<file path="src/rtl/snn_pkg.sv">
// Shared definitions for the SNN packet network: opcodes, node IDs and the
// 33-bit packet layout exchanged between packetizer and depacketizer.
package snn_pkg;

  localparam int PKT_DEST_W = 4;
  localparam int PKT_OP_W   = 4;
  localparam int PKT_DATA_W = 25;
  localparam int PKT_W      = PKT_DEST_W + PKT_OP_W + PKT_DATA_W;

  localparam int PKT_DEST_MSB = 32;
  localparam int PKT_DEST_LSB = 29;
  localparam int PKT_OP_MSB   = 28;
  localparam int PKT_OP_LSB   = 25;
  localparam int PKT_DATA_MSB = 24;
  localparam int PKT_DATA_LSB = 0;

  localparam logic [PKT_OP_W-1:0] OP_WEIGHT        = 4'd0;
  localparam logic [PKT_OP_W-1:0] OP_INPUT         = 4'd1;
  localparam logic [PKT_OP_W-1:0] OP_TIMESTEP_DONE = 4'd15;

  localparam logic [PKT_DEST_W-1:0] IMEM_ID = 4'd11;

  typedef struct packed {
    logic [PKT_DEST_W-1:0] dest;
    logic [PKT_OP_W-1:0]   opcode;
    logic [PKT_DATA_W-1:0] data;
  } pkt_t;

endpackage

</file>
<file path="src/rtl/imem_row_store.sv">
// Binary ifmap row storage: synchronous write port, combinational read port.
// Out-of-range reads return zero and out-of-range writes are dropped.
module imem_row_store #(
  parameter int DEPTH  = 50,
  parameter int ROW_W  = 25,
  parameter int ADDR_W = 6
) (
  input  logic              clk,
  input  logic              wr_en,
  input  logic [ADDR_W-1:0] wr_addr,
  input  logic [ROW_W-1:0]  wr_data,
  input  logic [ADDR_W-1:0] rd_addr,
  output logic [ROW_W-1:0]  rd_data
);

  logic [ROW_W-1:0] mem_q [DEPTH];

  always_ff @(posedge clk) begin
    if (wr_en && (int'(wr_addr) < DEPTH)) begin
      mem_q[wr_addr] <= wr_data;
    end
  end

  always_comb begin
    rd_data = '0;
    if (int'(rd_addr) < DEPTH) begin
      rd_data = mem_q[rd_addr];
    end
  end

endmodule

</file>
<file path="src/rtl/imem_responder.sv">
// IMEM end of the PPE input-request protocol: primes each PPE with its first
// row, serves follow-up row requests and broadcasts timestep completion.
module imem_responder
  import snn_pkg::*;
#(
  parameter int IFMAP_SIZE  = 25,
  parameter int FILTER_SIZE = 5,
  parameter int NUM_TS      = 2,
  parameter int PPE_BASE_ID = 5,
  localparam int ADDR_W     = $clog2(NUM_TS * IFMAP_SIZE),
  localparam int TS_W       = (NUM_TS > 1) ? $clog2(NUM_TS) : 1
) (
  input  logic                  clk,
  input  logic                  reset,
  input  logic                  load_en,
  input  logic [ADDR_W-1:0]     load_addr,
  input  logic [IFMAP_SIZE-1:0] load_data,
  input  logic                  start,
  input  logic                  req_valid,
  output logic                  req_ready,
  input  logic [3:0]            req_src,
  output logic                  pkt_valid,
  input  logic                  pkt_ready,
  output logic [PKT_W-1:0]      pkt_data,
  output logic [TS_W-1:0]       ts_out,
  output logic                  done,
  output logic                  err
);

  localparam int OUTPUT_DIM = IFMAP_SIZE - FILTER_SIZE + 1;
  localparam int K_W        = (FILTER_SIZE > 1) ? $clog2(FILTER_SIZE) : 1;
  localparam int CNT_W      = 5;

  typedef enum logic [2:0] {
    S_IDLE, S_PRIME, S_SERVE, S_SEND, S_BCAST
  } state_t;

  state_t                 state_q, state_d;
  logic [K_W-1:0]         k_q, k_d;
  logic [TS_W-1:0]        ts_q, ts_d;
  logic                   done_q, done_d;
  logic                   err_q, err_d;
  logic                   req_ready_q, req_ready_d;
  logic                   pkt_valid_q, pkt_valid_d;
  pkt_t                   pkt_q, pkt_d;
  logic [CNT_W-1:0]       sent_q [FILTER_SIZE];
  logic [CNT_W-1:0]       sent_d [FILTER_SIZE];
  logic [FILTER_SIZE-1:0] trail_q, trail_d;

  logic [ADDR_W-1:0]      rd_addr;
  logic [IFMAP_SIZE-1:0]  rd_data;
  int                     rd_ts, rd_row;
  logic                   ld_in, ld_bc;
  int                     ld_k;
  logic                   pkt_fire, req_fire, src_in_range;
  int                     req_k;
  logic [CNT_W-1:0]       sent_sel;
  logic                   trail_sel;

  imem_row_store #(
    .DEPTH  (NUM_TS * IFMAP_SIZE),
    .ROW_W  (IFMAP_SIZE),
    .ADDR_W (ADDR_W)
  ) u_store (
    .clk     (clk),
    .wr_en   (load_en && (state_q == S_IDLE)),
    .wr_addr (load_addr),
    .wr_data (load_data),
    .rd_addr (rd_addr),
    .rd_data (rd_data)
  );

  assign rd_addr  = ADDR_W'(rd_ts * IFMAP_SIZE + rd_row);
  assign pkt_fire = pkt_valid_q && pkt_ready;
  assign req_fire = req_valid && req_ready_q;

  // Decode the requester into a PPE index and look up its progress.
  always_comb begin
    req_k        = int'(req_src) - PPE_BASE_ID;
    src_in_range = (req_k >= 0) && (req_k < FILTER_SIZE);
    sent_sel     = '0;
    trail_sel    = 1'b0;
    for (int i = 0; i < FILTER_SIZE; i++) begin
      if (i == req_k) begin
        sent_sel  = sent_q[i];
        trail_sel = trail_q[i];
      end
    end
  end

  always_comb begin
    state_d     = state_q;
    k_d         = k_q;
    ts_d        = ts_q;
    done_d      = done_q;
    err_d       = err_q;
    req_ready_d = req_ready_q;
    pkt_valid_d = pkt_valid_q;
    pkt_d       = pkt_q;
    sent_d      = sent_q;
    trail_d     = trail_q;
    rd_ts       = int'(ts_q);
    rd_row      = 0;
    ld_in       = 1'b0;
    ld_bc       = 1'b0;
    ld_k        = 0;

    unique case (state_q)
      S_IDLE: begin
        if (start) begin
          ts_d        = '0;
          done_d      = 1'b0;
          k_d         = '0;
          trail_d     = '0;
          for (int i = 0; i < FILTER_SIZE; i++) sent_d[i] = '0;
          rd_ts       = 0;
          ld_in       = 1'b1;
          pkt_valid_d = 1'b1;
          state_d     = S_PRIME;
        end
      end
      S_PRIME: begin
        if (pkt_fire) begin
          sent_d[k_q] = CNT_W'(1);
          if (int'(k_q) == FILTER_SIZE - 1) begin
            pkt_valid_d = 1'b0;
            req_ready_d = 1'b1;
            state_d     = S_SERVE;
          end else begin
            k_d    = k_q + K_W'(1);
            ld_k   = int'(k_q) + 1;
            rd_row = ld_k;
            ld_in  = 1'b1;
          end
        end
      end
      S_SERVE: begin
        if (req_fire) begin
          if (!src_in_range || trail_sel) begin
            err_d = 1'b1;
          end else if (int'(sent_sel) < OUTPUT_DIM) begin
            ld_k        = req_k;
            rd_row      = req_k + int'(sent_sel);
            ld_in       = 1'b1;
            pkt_valid_d = 1'b1;
            req_ready_d = 1'b0;
            state_d     = S_SEND;
            for (int i = 0; i < FILTER_SIZE; i++) begin
              if (i == req_k) sent_d[i] = sent_sel + CNT_W'(1);
            end
          end else begin
            // Trailing request: absorbed, completes the PPE for this timestep.
            for (int i = 0; i < FILTER_SIZE; i++) begin
              if (i == req_k) trail_d[i] = 1'b1;
            end
            if (&trail_d) begin
              k_d         = '0;
              ld_bc       = 1'b1;
              pkt_valid_d = 1'b1;
              req_ready_d = 1'b0;
              state_d     = S_BCAST;
            end
          end
        end
      end
      S_SEND: begin
        if (pkt_fire) begin
          pkt_valid_d = 1'b0;
          req_ready_d = 1'b1;
          state_d     = S_SERVE;
        end
      end
      S_BCAST: begin
        if (pkt_fire) begin
          if (int'(k_q) < FILTER_SIZE - 1) begin
            k_d   = k_q + K_W'(1);
            ld_k  = int'(k_q) + 1;
            ld_bc = 1'b1;
          end else if (int'(ts_q) < NUM_TS - 1) begin
            ts_d    = ts_q + TS_W'(1);
            k_d     = '0;
            trail_d = '0;
            for (int i = 0; i < FILTER_SIZE; i++) sent_d[i] = '0;
            rd_ts   = int'(ts_q) + 1;
            ld_in   = 1'b1;
            state_d = S_PRIME;
          end else begin
            done_d      = 1'b1;
            pkt_valid_d = 1'b0;
            state_d     = S_IDLE;
          end
        end
      end
      default: state_d = S_IDLE;
    endcase

    if (ld_in) begin
      pkt_d.dest   = PKT_DEST_W'(PPE_BASE_ID + ld_k);
      pkt_d.opcode = OP_INPUT;
      pkt_d.data   = PKT_DATA_W'(rd_data);
    end else if (ld_bc) begin
      pkt_d.dest   = PKT_DEST_W'(PPE_BASE_ID + ld_k);
      pkt_d.opcode = OP_TIMESTEP_DONE;
      pkt_d.data   = '0;
    end
  end

  always_ff @(posedge clk or posedge reset) begin
    if (reset) begin
      state_q     <= S_IDLE;
      k_q         <= '0;
      ts_q        <= '0;
      done_q      <= 1'b0;
      err_q       <= 1'b0;
      req_ready_q <= 1'b0;
      pkt_valid_q <= 1'b0;
      pkt_q       <= '0;
      trail_q     <= '0;
      for (int i = 0; i < FILTER_SIZE; i++) sent_q[i] <= '0;
    end else begin
      state_q     <= state_d;
      k_q         <= k_d;
      ts_q        <= ts_d;
      done_q      <= done_d;
      err_q       <= err_d;
      req_ready_q <= req_ready_d;
      pkt_valid_q <= pkt_valid_d;
      pkt_q       <= pkt_d;
      trail_q     <= trail_d;
      for (int i = 0; i < FILTER_SIZE; i++) sent_q[i] <= sent_d[i];
    end
  end

  assign req_ready = req_ready_q;
  assign pkt_valid = pkt_valid_q;
  assign pkt_data  = pkt_q;
  assign ts_out    = ts_q;
  assign done      = done_q;
  assign err       = err_q;

endmodule
</file>
<file path="config.mk">
export PLATFORM = asap7
export DESIGN_NAME = imem_responder
export DESIGN_NICKNAME = d
export VERILOG_FILES = /design/src/rtl/snn_pkg.sv /design/src/rtl/imem_row_store.sv /design/src/rtl/imem_responder.sv
export SDC_FILE = /design/constraint.sdc
export NUM_CORES = 2
export LEC_CHECK = 0
export BUFFER_PORTS_ARGS = -buffer_cell BUFx3_ASAP7_75t_R
export CAP_MARGIN = 20
export CORE_MARGIN = 3
export CORE_UTILIZATION = 29
export CORNER = TC
export CTS_CLUSTER_SIZE = 40
export DETAILED_ROUTE_END_ITERATION = 8
export GPL_TIMING_DRIVEN = 0
export PLACE_DENSITY_LB_ADDON = 0.3
export SYNTH_ARGS = -nofsm -noshare
export SYNTH_HDL_FRONTEND = slang
export SYNTH_SLANG_ARGS = --single-unit
</file>
<file path="constraint.sdc">
# times in ps, capacitances in fF
create_clock -name clk -period 1850 [get_ports clk]
set_input_delay 370 -clock clk [delete_from_list [all_inputs] [get_ports clk]]
set_output_delay 370 -clock clk [all_outputs]
set_load 3 [all_outputs]
</file>
Word level (Yosys, flattened, before mapping)
Memory sizes are Yosys's and may differ from the RTL's.
Cells that the tools add are included.
{ "op_classes": {"addsub": 9, "n_mul": 1, "n_lt_le_gt_ge": 9, "n_eq_ne": 30, "muxes": 150, "bitwise_logic": 4, "reduce_logical": 30} }
{ "ops": {"columns": ["operator", "n"], "rows": [
  ["$mux W25", 9],
  ["$pmux W25 S4", 1],
  ["$mux W5", 18],
  ["$mux W1", 74],
  ["$mux W33", 2],
  ["$mux W3", 20],
  ["$reduce_and A10 Y1", 6],
  ["$ne A2 B2 Y1 const B", 19],
  ["$logic_not A32 Y1", 1],
  ["$mux W4", 7],
  ["$and A20 B20 Y20", 1],
  ["$not A20 Y20", 1],
  ["$mux W6", 3],
  ["$demux W5 S3", 1],
  ["$pmux W3 S5", 1],
  ["$pmux W5 S3", 1],
  ["$reduce_and A5 Y1", 3],
  ["$lt A6 B6 Y1 const B", 2],
  ["$pmux W3 S4", 1],
  ["$pmux W4 S3", 1],
  ["$pmux W6 S2", 1],
  ["$reduce_and A11 Y1", 1],
  ["$eq A3 B5 Y1 const A", 2],
  ["$reduce_and A9 Y1", 1],
  ["other kinds (42)", 56]
]} }
{ "word_totals": {"register_bits": 74, "ramBits": 1250, "in_bits": 41, "output_inout_bits": 38, "mem_count": 1} }
{ "memory_table": {"columns": ["memory", "words", "width", "read_ports", "rd_ports_with_merged_regs", "write_ports", "line_no", "source"], "rows": [
  ["u_store.mem_q", 50, 25, 1, 0, 1, "imem_row_store.sv:16", "logic [ROW_W-1:0] mem_q [DEPTH];"]
]} }

Longest topological paths before layout
{ "logic_depth": {"depth_word": 20, "depth_mapped": 19, "depth_no_buf": 15} }

Cells and area by module
From an unflattened synthesis, not the netlist that was laid out.
{ "hier_totals": {"hier_cells": 7071, "hier_area_um2": 896.145} }
{ "modules_own_cells": {"columns": ["module", "n_inst", "cells_each", "area_per_inst_um2", "seq_area_each_um2"], "rows": [
  ["imem_row_store", 1, 6584, 829.894, 364.500],
  ["imem_responder", 1, 487, 66.252, 27.294]
]} }

Least setup slack after synthesis
OpenSTA, ideal clock, no wires.
{ "synth_path": {"path_type": "in2reg", "from": "input req_src[1]", "to": "register pkt_q, in the netlist pkt_data[13]", "setup_time_ps": 19.9, "arrival_time_ps": 899.8, "t_required_ps": 1830.1, "slack_ps": 930.3, "path_stages": 19, "path_cell_list": "BUFx4f > INVx3 > OR4x2 > BUFx6f > OA222x2 > OAI21x1 > FAx1 > OAI21x1 > OAI21x1 > XNOR2x2 > OA31x2 > XNOR2x2 > XOR2x2 > BUFx2 > OR3x1 > BUFx3 > OA33x2 > AO21x1 > NOR2x1"} }
{ "synth_via": {"elab_chain_cells": 16, "elab_cells_between_ends": 68, "classes_between": "add/sub (3); order compare (4); eq/ne (4); mux (50); reduce/logical (6); memory (1)"} }
{ "synth_lines": {"columns": ["element", "line_no", "source"], "rows": [
  ["start: declaration", "imem_responder.sv:21", "input logic [3:0] req_src,"],
  ["$sub A4 B3 Y5 *", "imem_responder.sv:79", "req_k = int'(req_src) - PPE_BASE_ID;"],
  ["$logic_not A32 Y1", "imem_responder.sv:84, imem_responder.sv:154", null],
  ["$mux W5 (5 in series)", "imem_responder.sv:84", "if (i == req_k) begin"],
  ["$add A5 B6 Y6 or $lt A5 B5 Y1 (tied branches)", "imem_responder.sv:143, imem_responder.sv:141", null],
  ["$mux W6", "imem_responder.sv:141", "end else if (int'(sent_sel) < OUTPUT_DIM) begin"],
  ["$mux W6", "imem_responder.sv:139", "if (!src_in_range || trail_sel) begin"],
  ["$mux W6", "imem_responder.sv:138", "if (req_fire) begin"],
  ["$pmux W6 S2", "imem_responder.sv:108", "unique case (state_q)"],
  ["$add A6 B6 Y6", "imem_responder.sv:73", "assign rd_addr = ADDR_W'(rd_ts * IFMAP_SIZE + rd_row);"],
  ["$mem_v2 Z50 W25 or $lt A6 B6 Y1 (tied branches)", null, null],
  ["$mux W25", "imem_row_store.sv:26", "if (int'(rd_addr) < DEPTH) begin"],
  ["$mux W33", "imem_responder.sv:197", "if (ld_in) begin"],
  ["end signal: assignment", "imem_responder.sv:228", "pkt_q <= pkt_d;"],
  ["end: declaration", "imem_responder.sv:45", "pkt_t pkt_q, pkt_d;"]
]} }
Every way passes the cells marked *; elsewhere a longest branch is shown, timed or not. The select of a mux whose other input is x is not followed.
A chain may end at the register's enable or synchronous reset.

Worst setup path after layout
{ "layout_path": {"from": "input req_src[2]", "to": "register pkt_q, in the netlist pkt_data[0]"} }
The elaborated chain is that of the path after synthesis.

==> flow_metrics.py <==
metrics = {
    "outcome": {
        "status": "completed",
    },
    "yosys": {
        "yosysSeqAreaShare_pct": 42.9,
        "synth_area_leaders": "DFFHQNx1 (40%), AO21x1 (15%), NOR2x1 (12%)",
        "ys_ff_latch": 1322,
        "netlist_area_sq_um": 913,
        "yosysMostFrequentCell": "AO21x1",
        "synth_cells": 6729,
        "synthTopCellsByCount": "AO21x1 (1610), NOR2x1 (1281), DFFHQNx1 (1250)",
        "netlist.area_leader.share_pct": 39.9,
        "ys.flop_type": "DFFHQNx1",
        "yosys_warnings": 1,
        "synth.avg_cell_area_sq_um": 0.136,
        "synth_top_area_cell": "DFFHQNx1",
        "synth_async_sr_flop_share_pct": 5.45,
        "synth_cell_types": 46,
    },
    "routing": {
        "wl_m3_um": 15700,
        "highest_layer": "M7",
        "detail_route.vias_per_cell": 9.38,
        "dr_total_vias": 71300,
        "wl_per_cell_um": 4.62,
        "wl_m2_um": 12300,
        "drc": 0,
        "detail-route-antenna-nets": 0,
        "wl_m4_um": 5240,
        "wl_um": 35200,
        "firstDrtPassIters": 5,
        "initialDrtViolationCount": 2161,
    },
    "clock_network": {
        "cts_resized": 0,
        "hold_buffers": 0,
        "clk_latency_ps": 115,
        "cts_tree": "built",
        "clkSlewWorstSetupHoldPaths_ps": 17,
        "cts_buffers": 77,
        "clockBufferDepth": 3,
        "clockRootBuffer": "BUFx16f",
        "htreeDepth": 3,
        "cts.sinks": 1322,
        "cts_setup_buffers": 0,
    },
    "power_and_ir_drop": {
        "switching_share_pct": 21.4,
        "power_switching_w": 0.000361,
        "power_frac_comb_pct": 2.2,
        "vdd_ir_drop_max_uv": 1100,
        "p_leak_nw": 1020,
        "power_density_nw_per_um2": 1710,
        "p_clk_share_pct": 48.2,
        "finalPower_w": 0.00168,
        "p_int_w": 0.00132,
        "sequentialPowerShare_pct": 49.6,
    },
    "final_layout": {
        "synthToLayoutAreaGrowth_pct": 7.53,
        "multi_input_area_sq_um": 462,
        "nFillCells": 13700,
        "regArea_sq_um": 392,
        "layout.cells.non_filler": 7609,
        "layout-drive-gt1-share_pct": 26.8,
        "fin_nets": 6971,
        "n_antenna_cell": 0,
    },
    "placed_design": {
        "dp.cells": 7470,
        "gp_congestion": 0.683,
        "port_buffers": 48,
        "dp_hpwl_um": 26100,
        "pre_cts_ws_ps": 790,
    },
    "floorplan": {
        "design.die.area_sq_um": 3860,
        "ios": 79,
        "num_rows": 206,
        "coreArea_sq_um": 3120,
        "die_x_um": 62.1,
        "die_y_um": 62.1,
        "start_util_pct": 29.3,
    },
    "job": {
        "maxCapViolCount": 0,
    },
    "sta": {
        "fin_tns_setup_ps": 0,
        "setup_viol": 0,
        "fin_crit_sh_pct": 51.5,
        "fin_crit_ps": 953,
        "rsz0062_at_grt": "false",
        "slew_headroom_pct": 50.1,
        "hold_ws_ps": 55.9,
        "skew_ps": 14.4,
        "setup_slack_ps": 897,
        "hold_viol": 0,
        "slew_viol_final": 0,
        "fmax_mhz": 1050,
        "tightestPinTransition_ps": 160,
    },
    "global_routing": {
        "grt-ovfl-total": 0,
        "grt_max_degree": 31,
        "grt_pass1_vias": 57800,
        "grt_pass1_wl_um": 45800,
        "grt_util_all_layers_pct": 10.4,
    },
    "worst_setup_path": {
        "endpoint_kind": "register",
        "rrSetupSlack_ps": 1147,
        "cp_max_fo": 10,
        "worstSetupPathType": "in2reg",
        "cp.arrival_ps": 1037,
        "worstSetupStartpointType": "input pin",
        "required_ps": 1935,
    },
    "hold_path": {
        "worstHoldPathType": "reg2reg",
    },
}
final timing paths:
check	cells past startpoint	endpoint	startpoint
max	19	pkt_data[0]	req_src[2]
min	1	err	err
max reg2reg	16	pkt_data[9]	state_q[0]
min reg2reg	1	err	err
max in group asynchronous	4	pkt_data[9]	reset
min in group asynchronous	2	pkt_data[29]	reset
registers in the layout (all words and copies together) (netlist names):
signal	count
done	1
err	1
k_q	3
pkt_data	31
pkt_valid	1
req_ready	1
sent_q	25
state_q	3
trail_q	5
ts_out	1
u_store.mem_q	1250
critical path, cell delays in order:
cell      delay, ps
BUFx3            20
INVx1            26
OR4x2            51
BUFx6f           25
OA222x2          33
OAI21x1          20
FAx1             43
OAI21x1          17
OAI21x1          18
XNOR2x2          35
OA31x2           35
XNOR2x2          41
XOR2x2           36
BUFx2            47
BUFx2            51
OA211x2          59
OA33x2           51
AND3x1           23
AOI211x1         15
area by class of cell:
type / count / share of cell area [%]
Timing Repair Buffer: 50 / 0.493
Clock buffer: 118 / 4.00
Sequential cell: 1322 / 39.9
Tap cell: 620 / 1.84
Multi-Input combinational cell: 4586 / 47.1
Clock inverter: 21 / 0.352
Inverter: 77 / 0.349
Tie cell: 72 / 0.321
Buffer: 743 / 5.66
per-layer routing:
metal	global-route usage, %	vias to the layer above
M7	0.397	-
M6	0.112	29
M5	3.27	51
M4	4.97	667
M3	19.8	6266
M2	22.6	40500
M1	-	23800
logic make-up after synthesis:
logic type | count (synthesis) | share of synthesized area (%)
AND/OR/NAND/NOR | 2094 | 20.1
AO/OA/AOI/OAI | 2475 | 30.2
adder cells (fa/ha/maj) | 1 | 0.0224
buffers and inverters | 820 | 6.47
flip-flops | 1322 | 42.9
XOR/XNOR | 16 | 0.281
other | 1 | 0.00479
placed cells by master, fill, tap and decap left out, drive strengths merged, types with 6 or more instances in the layout:
master | Yosys | final
AO211 | 248 | 248
OR2 | 11 | 11
AND2 | 176 | 176
DFFHQN | 1250 | 1250
AND3 | 551 | 551
AND4 | 10 | 10
AOI21 | 12 | 12
OR3 | 22 | 22
NAND2 | 26 | 26
OA21 | 89 | 89
INV | 77 | 95
XNOR2 | 12 | 12
NOR2 | 1281 | 1281
AO21 | 1610 | 1610
OA211 | 308 | 308
AO221 | 55 | 55
OAI22 | 30 | 30
OAI21 | 11 | 11
OR4 | 10 | 10
OA33 | 76 | 76
BUF | 743 | 911
TIEHI | 1 | 72
AOI22 | 6 | 6
DFFASRHQN | 72 | 72
AOI211 | 14 | 14
metrics by stage:
stage	instance area (sq um)	util (%)
finish	982	31.5
global route	982	31.5
CTS	982	31.5
detailed placement	939	30.1
global placement	939	30.1
floorplan	916	-
power groups by stage:
stage | combinational [W] | clock [W] | sequential, W
4_1_cts | 0.0000358 | 0.000809 | 0.000837
5_1_grt | 0.0000372 | 0.000834 | 0.000834
2_1_floorplan | 0.0000219 | 0 | 0.000864
3_3_place_gp | 0.0000353 | 0 | 0.000864
3_5_place_dp | 0.0000357 | 0 | 0.000863
6_report | 0.0000366 | 0.000811 | 0.000835
(Power assumes the default switching activity.)
